### config.mk
export PLATFORM = asap7
export DESIGN_NAME = fifo_rd_prefetch
export DESIGN_NICKNAME = d
export VERILOG_FILES = /design/src/rtl/fifo_rd_prefetch.sv
export SDC_FILE = /design/constraint.sdc
export NUM_CORES = 1
export LEC_CHECK = 0
export BUFFER_PORTS_ARGS = -buffer_cell BUFx2_ASAP7_75t_R
export CORE_MARGIN = 1.5
export CORE_UTILIZATION = 57
export CORNER = TC
export CTS_BUF_LIST = BUFx16f_ASAP7_75t_R
export DETAILED_ROUTE_END_ITERATION = 10
export PLACE_DENSITY = 0.89
export SLEW_MARGIN = 0
export SYNTH_ARGS = -nofsm -noshare
export SYNTH_HDL_FRONTEND = slang
export SYNTH_SLANG_ARGS = --single-unit
### constraint.sdc
# times in ps, capacitances in fF
create_clock -name rclk -period 220 [get_ports rclk]
set_clock_uncertainty 15 [all_clocks]
set_input_delay 11 -clock rclk [delete_from_list [all_inputs] [get_ports rclk]]
set_output_delay 11 -clock rclk [all_outputs]
set_load 1 [all_outputs]
### src/rtl/fifo_rd_prefetch.sv
// fifo_rd_prefetch
//   First-word-fall-through prefetch stage on the read side of a FIFO. Pops
//   words from the read-pointer stage into a 3-entry in-order buffer and
//   presents the head word downstream with a valid/ready handshake.
//
// Ports
//   rclk        read-domain clock, all state on the rising edge
//   rst_n       asynchronous active-low reset
//   empty       registered FIFO empty flag
//   rinc        pop request; a pop is accepted when rinc=1 and empty=0
//   rdata       FIFO read data, valid in the cycle after an accepted pop
//   dout        head-of-buffer word
//   dout_valid  dout holds a valid word
//   dout_ready  downstream accepts dout this cycle
//   buf_count   words currently held in the buffer (0..3)
module fifo_rd_prefetch #(
    parameter int DATA_WIDTH = 8,
    parameter int ADDR_WIDTH = 3
) (
    input  logic                  rclk,
    input  logic                  rst_n,
    input  logic                  empty,
    output logic                  rinc,
    input  logic [DATA_WIDTH-1:0] rdata,
    output logic [DATA_WIDTH-1:0] dout,
    output logic                  dout_valid,
    input  logic                  dout_ready,
    output logic [1:0]            buf_count
);

    generate
        if (ADDR_WIDTH < 1) begin : g_addr_chk
            $error("fifo_rd_prefetch: ADDR_WIDTH must be at least 1");
        end
    endgenerate

    logic [2:0][DATA_WIDTH-1:0] mem;
    logic [1:0]                 head;
    logic [1:0]                 tail;
    logic [1:0]                 count;
    logic                       inflight;   // a pop was accepted last edge; rdata is live now
    logic [2:0]                 occupancy;
    logic                       xfer;

    function automatic logic [1:0] ptr_inc(input logic [1:0] p);
        return (p == 2'd2) ? 2'd0 : p + 2'd1;
    endfunction

    // Reserve a slot for the in-flight word so the buffer can never overflow.
    // rst_n gating keeps rinc low during reset even though empty may be low.
    assign occupancy  = {1'b0, count} + {2'b00, inflight};
    assign rinc       = rst_n & ~empty & (occupancy < 3'd3);
    assign dout_valid = (count != 2'd0);
    assign xfer       = dout_valid & dout_ready;
    assign buf_count  = count;

    always_comb begin
        dout = mem[0];
        case (head)
            2'd1:    dout = mem[1];
            2'd2:    dout = mem[2];
            default: dout = mem[0];
        endcase
    end

    always_ff @(posedge rclk or negedge rst_n) begin
        if (!rst_n) begin
            mem      <= '0;
            head     <= 2'd0;
            tail     <= 2'd0;
            count    <= 2'd0;
            inflight <= 1'b0;
        end else begin
            // rinc already implies ~empty, so rinc alone marks an accepted pop
            inflight <= rinc;

            // Capture never lands on the head entry while it is valid: the
            // pop that produced it was only issued with a free slot reserved.
            if (inflight) begin
                for (int i = 0; i < 3; i++) begin
                    if (tail == 2'(i)) mem[i] <= rdata;
                end
                tail <= ptr_inc(tail);
            end

            if (xfer) head <= ptr_inc(head);

            case ({inflight, xfer})
                2'b10:   count <= count + 2'd1;
                2'b01:   count <= count - 2'd1;
                default: count <= count;
            endcase
        end
    end

endmodule
==> results.yml, run 1 <==
synthesis:
  syn_inst: 168
  ys.flop_type: "DFFASRHQNx1"
  synth_cell_types: 26
  yosys_warnings: 1
  synthArstFlopShare_pct: 100
  synth_common_cells: "31 x DFFASRHQNx1, 30 x INVx1, 17 x OR4x1"
  synth.area.top_cells: "DFFASRHQNx1 49%, OR4x1 7.2%, OA21x2 6.8%, INVx1 5.4%, AND4x1 4.2%"
  ys_ff_latch: 31
  syn_area_per_cell_sq_um: 0.144
  seq_area_frac_synth_pct: 48.6
  synth_top_cell_area_share_pct: 48.6
  yosysMostFrequentCell: "DFFASRHQNx1"
  syn-cell-area_sq_um: 24.2
  yosysTopAreaCell: "DFFASRHQNx1"
routing:
  drc: 0
  drt_wl_total_um: 477
  firstDrtPassIters: 2
  vias: 1819
  via_per_inst: 6.17
  drt_iter0_markers: 32
  wl_per_cell_um: 1.62
  ant_nets: 0
grt:
  grt_pass1_wl_um: 763
  grt_overflow: 0
  grt_pass1_vias: 1665
  grt_max_degree: 32
  grtUsageTotal_pct: 6.77
power:
  p_leak_uw: 0.0227
  irDropWorstVdd_mv: 12.3
  p_per_area_mw_per_mm2: 30900
setup_path:
  cp.required_ps: 194
  critical-path-max-stage-delay_ps: 71
  worst_path_max_delay_cell: "DFFASRHQNx1"
  start_kind: "flip-flop"
  worstPathArrival_ps: 234
  path_class: "flip-flop to output pin"
  crit_chain: "XOR2x2, NOR2x1, AO221x1, BUFx3"
  cp_max_fo: 6
  worstSetupEndpointType: "output pin"
clocking:
  clock_sinks: 31
  path_clk_slew_ps: 10
  cts_tree: "built"
  numCtsBuffers: 5
  insertion_delay_ps: 40
  cts_buffer_depth: 2
  cts_root_buf: "BUFx16f"
  htree_levels: 2
timing:
  post-route-period-util_pct: 118
  finalSetupViolCount: 8
  max_clock_freq_mhz: 3850
  worst_pin_slew_ps: 91.4
  slew_headroom_pct: 71.4
  tns_ps: -286
  fin_ws_ps: -39.7
  maxSlewViolCount: 0
  hold_violations: 2
  hold_ws_ps: -0.346
  post-route-min-period_ps: 260
  rsz0062_at_grt: "yes"
floorplanning:
  dieArea_sq_um: 90.5
  fp.dieH_um: 9.51
  initial_core_util_pct: 60.1
  pin_count: 24
  rows: 23
  dieWidth_um: 9.51
  core_region_area_sq_um: 40.2
placed_design:
  io_buffers: 23
  dp_hpwl_um: 329
  routabilityCongestion: 0.498
  place_ws_ps: 1.97
run_status:
  violations: "hold timing, setup timing"
  outcome: "complete, but fails checks"
final_layout:
  final_net_count: 260
  area_growth_pct: 31.8
  drive_above_1_share_pct: 40.2
  diodes: 0
flow_run:
  cap_violations: 0
hold_path:
  hp-class: "primary input to asynchronous set/reset pin"
## layout make-up
class | instances | area, sq um
inverters | 32 | 1.53
tie cells | 31 | 1.36
clock inverters | 3 | 0.190
fillers | 200 | 8.37
repair buffers | 54 | 4.43
clock buffers | 5 | 1.60
flip-flops and latches | 31 | 11.8
well taps | 46 | 1.34
multi-input cells | 93 | 9.67
## layer usage
| metal | global-route usage [%] | wire length, um | up-vias |
|---|---|---|---|
| M1 | - | - | 705 |
| M2 | 13.8 | 166 | 973 |
| M3 | 14.1 | 243 | 125 |
| M4 | 2.55 | 50 | 16 |
| M5 | 2.60 | 17 | 0 |
| M6 | 0 | 0 | 0 |
| M7 | 0 | 0 | - |
## stage by stage
step	hold WS, ps	area, sq um	instances	util [%]	total power [uW]
floorplan	-25.2	25.5	198	-	638
global route	0.546	31.9	295	79.2	1020
global placement	19.5	28.5	270	70.8	724
detailed placement	19.9	28.5	270	70.8	730
CTS	0.00597	31.6	294	78.6	986
finish	-0.346	31.9	295	79.2	986
## what timing repair did
item | 4_1_cts | 5_1_grt
setup buffers | 4 | 0
setup endpoints to repair | 10 | 32
hold endpoints to repair | 41 | 0
hold buffers | 12 | 0
gates resized for setup | 7 | 7
pin swaps | 0 | 1
cloned | 0 | 1
## registers in the layout, indices dropped and copies added (netlist names)
signal	count
head	2
mem	24
inflight	1
buf_count	2
tail	2
## placed cells by master (no fill, tap or decap), types with 5 or more instances in the layout
cell type    Yosys  layout
DFFASRHQNx1     31      31
TIEHIx1          1      31
INVx1           30      29
BUFx2            4      28
BUFx3            3      23
OR4x1           17      17
OA21x2          16      16
AND4x1          10      10
NOR2x1           9       9
AO21x1           9       9
AO21x2           8       8
AO221x1          6       6
BUFx16f          0       5
## cells by family after synthesis
kind of cell / share of synthesized area [%]
xor gates and xnor gates: 1.33
buffers and inverters: 11.3
AOI/OAI and AO/OA: 19.4
and+or+nand+nor: 19.1
other: 0.181
DFF: 48.6
## critical path: cells and delay by family, from the launching register on
family	cells	cell delay, ps
xor gates and xnor gates	1	57
AOI/OAI and AO/OA	1	32
buffers and inverters	1	19
and+or+nand+nor	1	15
DFF	1	71
## worst paths after layout
kind,start,endpoint,slack (ps),depth (start not counted)
worst max register to register,tail[0],mem[20],2,3
worst min register to register,mem[11],mem[11],57,2
min in group rclk,rdata[4],mem[4],0.6,3
worst min-delay path,rst_n,mem[9],-0.3,3
worst max-delay path,head[1],dout[0],-40,4
max in group asynchronous,rst_n,mem[23],164,3
## power breakdown
part	switching, uW	total, uW	internal [uW]
clock	74.3	235	160
sequential	46.5	322	276
combinational	196	429	233
total	317	986	669
Note: power is estimated with default switching activity, not from simulation.
==> run 2: changes to the inputs <==
--- a/config.mk
+++ b/config.mk
@@ -12,6 +12,7 @@
 export CTS_BUF_LIST = BUFx16f_ASAP7_75t_R
 export DETAILED_ROUTE_END_ITERATION = 10
 export PLACE_DENSITY = 0.89
+export RECOVER_POWER = 25
 export SLEW_MARGIN = 0
 export SYNTH_ARGS = -nofsm -noshare
 export SYNTH_HDL_FRONTEND = slang
==> run 2 against run 1 <==
The run ends with setup timing unresolved. Critical endpoint unchanged. Critical path type unchanged. Clock power about the same. Final cell count did not move. Combinational power is essentially flat. Wire length did not move. Highest routed layer unchanged.
==> results.yml, run 2 (synthesized netlist as in run 1, its figures left out) <==
placed_design:
  place_area_sq_um: 28.5
  io_buffers: 23
  place_inst: 270
  place_ws_ps: 1.97
  routabilityCongestion: 0.498
  dp_hpwl_um: 329
setup_path:
  rr_endpoint: "mem[20]"
  r2r_cells: 3
  start_kind: "flip-flop"
  path_class: "flip-flop to output pin"
  worstSetupEndpointType: "output pin"
  cp.required_ps: 194
  r2r_slack_ps: 2
  crit_start: "head[1]"
  r2r_start: "tail[0]"
  worstPathArrival_ps: 234
  endpoint: "dout[0]"
  cp_max_fo: 6
final_layout:
  area_growth_pct: 31.8
  instances_no_fill: 295
  final_cell_mix: "31 x DFFASRHQNx1, 31 x TIEHIx1, 29 x INVx1, 29 x BUFx2, 22 x BUFx3"
  fin_util_pct: 79.2
  diodes: 0
  filler_cell_count: 201
  max_flop_register: "mem"
  final_net_count: 260
  fin_area_sq_um: 31.9
  drive_above_1_share_pct: 40.2
  largest_reg_flops: 24
clocking:
  insertion_delay_ps: 40
  htree_levels: 2
  cts_tree: "built"
  path_clk_slew_ps: 10
  numCtsBuffers: 5
  cts_buffer_depth: 2
  cts_root_buf: "BUFx16f"
  clock_sinks: 31
timing:
  fin_ws_ps: -39.7
  worst_pin_slew_ps: 132
  tns_ps: -286
  rsz0062_at_grt: "yes"
  post-route-period-util_pct: 118
  hold_violations: 0
  slew_headroom_pct: 58.7
  finalSetupViolCount: 8
  max_clock_freq_mhz: 3850
  post-route-min-period_ps: 260
  maxSlewViolCount: 0
routing:
  vias: 1818
  firstDrtPassIters: 2
  drt_iter0_markers: 32
  via_per_inst: 6.16
  drc: 0
  drt_wl_total_um: 477
  m4_length_um: 50
  dr_wl_m3_um: 243
  wl_per_cell_um: 1.62
  drt-m2-wl_um: 166
  ant_nets: 0
run_status:
  violations: "setup timing"
  outcome: "complete, but fails checks"
flow_run:
  cap_violations: 0
grt:
  grtUsageTotal_pct: 6.77
  grt_overflow: 0
  grt_pass1_wl_um: 763
  grt_max_degree: 32
  grt_pass1_vias: 1665
floorplanning:
  pin_count: 24
  dieWidth_um: 9.51
  initial_core_util_pct: 60.1
  core_region_area_sq_um: 40.2
  rows: 23
  fp.dieH_um: 9.51
  dieArea_sq_um: 90.5
power:
  irDropWorstVdd_mv: 12.2
  p_leak_uw: 0.0227
  p_per_area_mw_per_mm2: 31000
hold_path:
  hp-class: "primary input to flip-flop"
run 2: repair_timing:
| item | 4_1_cts | 5_1_grt |
|---|---|---|
| hold buffers | 12 | 0 |
| endpoints found under the hold margin | 41 | 0 |
| pin swaps | 0 | 1 |
| setup buffers | 4 | 0 |
| cloned | 0 | 1 |
| gates resized for setup | 7 | 7 |
| setup endpoints to repair | 10 | 32 |
run 2: per-layer routing:
metal	part of all wire, %	global-route usage (%)
M2	35	13.8
M3	51	14.1
M4	10	2.55
M5	3.6	2.60
M6	0	0
M7	0	0
run 2: layout make-up:
| cell class | count | area (sq um) | share of cell area (%) |
|---|---|---|---|
| clock inverters | 3 | 0.190 | 0.595 |
| tie cells | 31 | 1.36 | 4.26 |
| flip-flops and latches | 31 | 11.8 | 36.9 |
| repair buffers | 54 | 4.42 | 13.9 |
| multi-input cells | 93 | 9.67 | 30.3 |
| inverters | 32 | 1.53 | 4.81 |
| clock buffers | 5 | 1.60 | 5.03 |
| well taps | 46 | 1.34 | 4.21 |
run 2: how the worst min path moves through the flow:
stage,cells past startpoint,start,endpoint
after floorplan,0,rst_n,buf_count[0]
after global placement,2,rst_n,inflight
after detailed placement,2,rst_n,inflight
after CTS,3,rdata[4],mem[4]
after global routing,3,rdata[4],mem[4]
final,3,rdata[4],mem[4]
run 2: per-stage QoR:
step	total power, uW	hold WS [ps]
global placement	724	19.5
global route	1020	0.546
detailed placement	730	19.9
CTS	986	0.00597
finish	986	0.597
floorplan	638	-25.2
run 2: worst max-delay path: stages, from the launching register on:
cell	delay [ps]
DFFASRHQNx1	71
XOR2x2	57
NOR2x1	15
AO221x1	32
BUFx3	19
run 2: report_power, final:
part | internal (uW) | switching, uW
Sequential | 276 | 46.5
Combinational | 233 | 196
Clock | 160 | 74.3
==> run 3: changes to the inputs <==
--- a/config.mk
+++ b/config.mk
@@ -7,11 +7,12 @@
 export LEC_CHECK = 0
 export BUFFER_PORTS_ARGS = -buffer_cell BUFx2_ASAP7_75t_R
 export CORE_MARGIN = 1.5
-export CORE_UTILIZATION = 57
+export CORE_UTILIZATION = 59
 export CORNER = TC
-export CTS_BUF_LIST = BUFx16f_ASAP7_75t_R
+export CTS_BUF_LIST = BUFx8_ASAP7_75t_R
 export DETAILED_ROUTE_END_ITERATION = 10
-export PLACE_DENSITY = 0.89
+export GPL_TIMING_DRIVEN = 0
+export PLACE_DENSITY = 0.91
 export RECOVER_POWER = 25
 export SLEW_MARGIN = 0
 export SYNTH_ARGS = -nofsm -noshare
==> run 3 against run 2 <==
The flow still finishes with violations (setup timing). Flip-flop and latch count unchanged. Register-to-register slack improved by 2 ps. Final area up 0.41%. Die area fell by 2.3%. Combinational power is 7.2% higher. Worst setup slack got worse by 2.8 ps. Worst hold slack better by 3.2 ps. Clock power fell by 36%. Global-route usage rose by 1.0 points. Largest power group unchanged. Highest routed layer unchanged.
==> results.yml, run 3 (synthesized netlist as in run 1, its figures left out) <==
hold_path:
  holdCritStartpoint: "dout_ready"
  hold_depth: 4
  hp-class: "primary input to flip-flop"
  min_to: "head[1]"
placed_design:
  routabilityCongestion: 0.525
  io_buffers: 23
  dp_hpwl_um: 333
  place_ws_ps: -9.15
  place_inst: 267
timing:
  slew_headroom_pct: 57.9
  max_clock_freq_mhz: 3810
  maxSlewViolCount: 0
  hold_violations: 0
  worst_pin_slew_ps: 135
  fin_ws_ps: -42.5
  hold_ws_ps: 3.84
  post-route-period-util_pct: 119
  rsz0062_at_grt: "yes"
  post-route-min-period_ps: 263
  tns_ps: -335
  finalSetupViolCount: 9
run_status:
  violations: "setup timing"
  outcome: "complete, but fails checks"
clocking:
  path_clk_slew_ps: 13
  htree_levels: 2
  clock_sinks: 31
  cts_tree: "built"
  numCtsBuffers: 5
  insertion_delay_ps: 46
  cts_root_buf: "BUFx8"
  cts_buffer_depth: 2
routing:
  vias: 1914
  wl_per_cell_um: 1.84
  ant_nets: 0
  drc: 0
  drt_wl_total_um: 549
  firstDrtPassIters: 4
  via_per_inst: 6.40
  drt_iter0_markers: 43
setup_path:
  cp_max_fo: 6
  path_class: "flip-flop to output pin"
  cp.required_ps: 194
  cp_top_family: "flip-flops"
  rr_endpoint: "mem[17]"
  critical-path-max-stage-delay_ps: 67
  start_kind: "flip-flop"
  crit_buf_inv: 1
  r2r_slack_ps: 4
  r2r_cells: 5
  r2r_start: "tail[1]"
  worst_path_max_delay_cell: "DFFASRHQNx1"
  worstSetupEndpointType: "output pin"
  crit_cells: 4
  worstPathArrival_ps: 237
  crit_chain: "XOR2x2, NOR2x1, AO221x1, BUFx3"
final_layout:
  final_net_count: 265
  final_common_cell: "BUFx2"
  max_flop_register: "mem"
  filler_cell_count: 179
  final_cell_mix: "33 x BUFx2, 31 x DFFASRHQNx1, 31 x TIEHIx1"
  seq_area_sq_um: 11.8
  diodes: 0
  drive_above_1_share_pct: 40.7
  multi_input_area_sq_um: 9.75
  instances_no_fill: 299
  largest_reg_flops: 24
  fin_util_pct: 80.8
  area_growth_pct: 32.3
floorplanning:
  rows: 23
  dieWidth_um: 9.40
  pin_count: 24
  initial_core_util_pct: 61.1
  dieArea_sq_um: 88.4
  fp.dieH_um: 9.40
  core_region_area_sq_um: 39.6
grt:
  grt_pass1_wl_um: 876
  grt_max_degree: 32
  grt_pass1_vias: 1785
  grt_overflow: 0
  grtUsageTotal_pct: 7.80
power:
  irDropWorstVdd_mv: 9.97
  p_per_area_mw_per_mm2: 28900
  p_leak_uw: 0.0229
flow_run:
  cap_violations: 0
==> run 3: per-layer routing <==
| metal | wire length, um | vias up | track usage (%) |
|---|---|---|---|
| M5 | 14 | 0 | 2.06 |
| M4 | 71 | 19 | 2.96 |
| M3 | 291 | 157 | 15.9 |
| M1 | - | 714 | - |
| M6 | 0 | 0 | 0 |
| M2 | 171 | 1024 | 17.0 |
| M7 | 0 | - | 0 |
==> run 3: what timing repair did <==
item	in CTS	in global routing
endpoints found under the setup margin	17	26
hold buffers	14	0
resized for setup	12	4
setup buffers	8	2
endpoints found under the hold margin	42	0
pin swaps	2	0
cloned	0	1
==> run 3: how the worst max path moves through the flow <==
stage                  start  endpoint
global placement     head[1]   dout[3]
finish               head[0]   dout[1]
global route         head[0]   dout[1]
detailed placement   head[1]   dout[1]
floorplan           inflight   mem[16]
CTS                  head[0]   dout[1]
==> run 3: cell type report <==
class / instances / area share (%)
sequential: 31 / 36.7
multi-input combinational: 93 / 30.5
timing repair buffer: 48 / 11.7
inverter: 32 / 4.79
buffer: 11 / 4.38
tie: 31 / 4.24
tap: 46 / 4.19
clock buffer: 6 / 3.28
clock inverter: 1 / 0.182
==> run 3: metrics by stage <==
| step | total power (uW) | cell area, sq um |
|---|---|---|
| after CTS | 919 | 31.6 |
| after global routing | 957 | 32.0 |
| after floorplan | 638 | 25.5 |
| final | 926 | 32.0 |
| after global placement | 729 | 28.5 |
| after detailed placement | 736 | 28.5 |
==> run 3: worst min-delay path, delay by kind of cell <==
| family | cells | cell delay (ps) |
|---|---|---|
| buffers and inverters | 2 | 35 |
| AO/OA/AOI/OAI | 1 | 20 |
| AND/OR/NAND/NOR | 1 | 11 |
==> run 3: power breakdown <==
part / total (uW) / switching [uW] / internal (uW)
Clock: 150 / 56.7 / 93.3
Sequential: 316 / 41.0 / 275
Combinational: 460 / 214 / 246
Total: 926 / 311 / 614
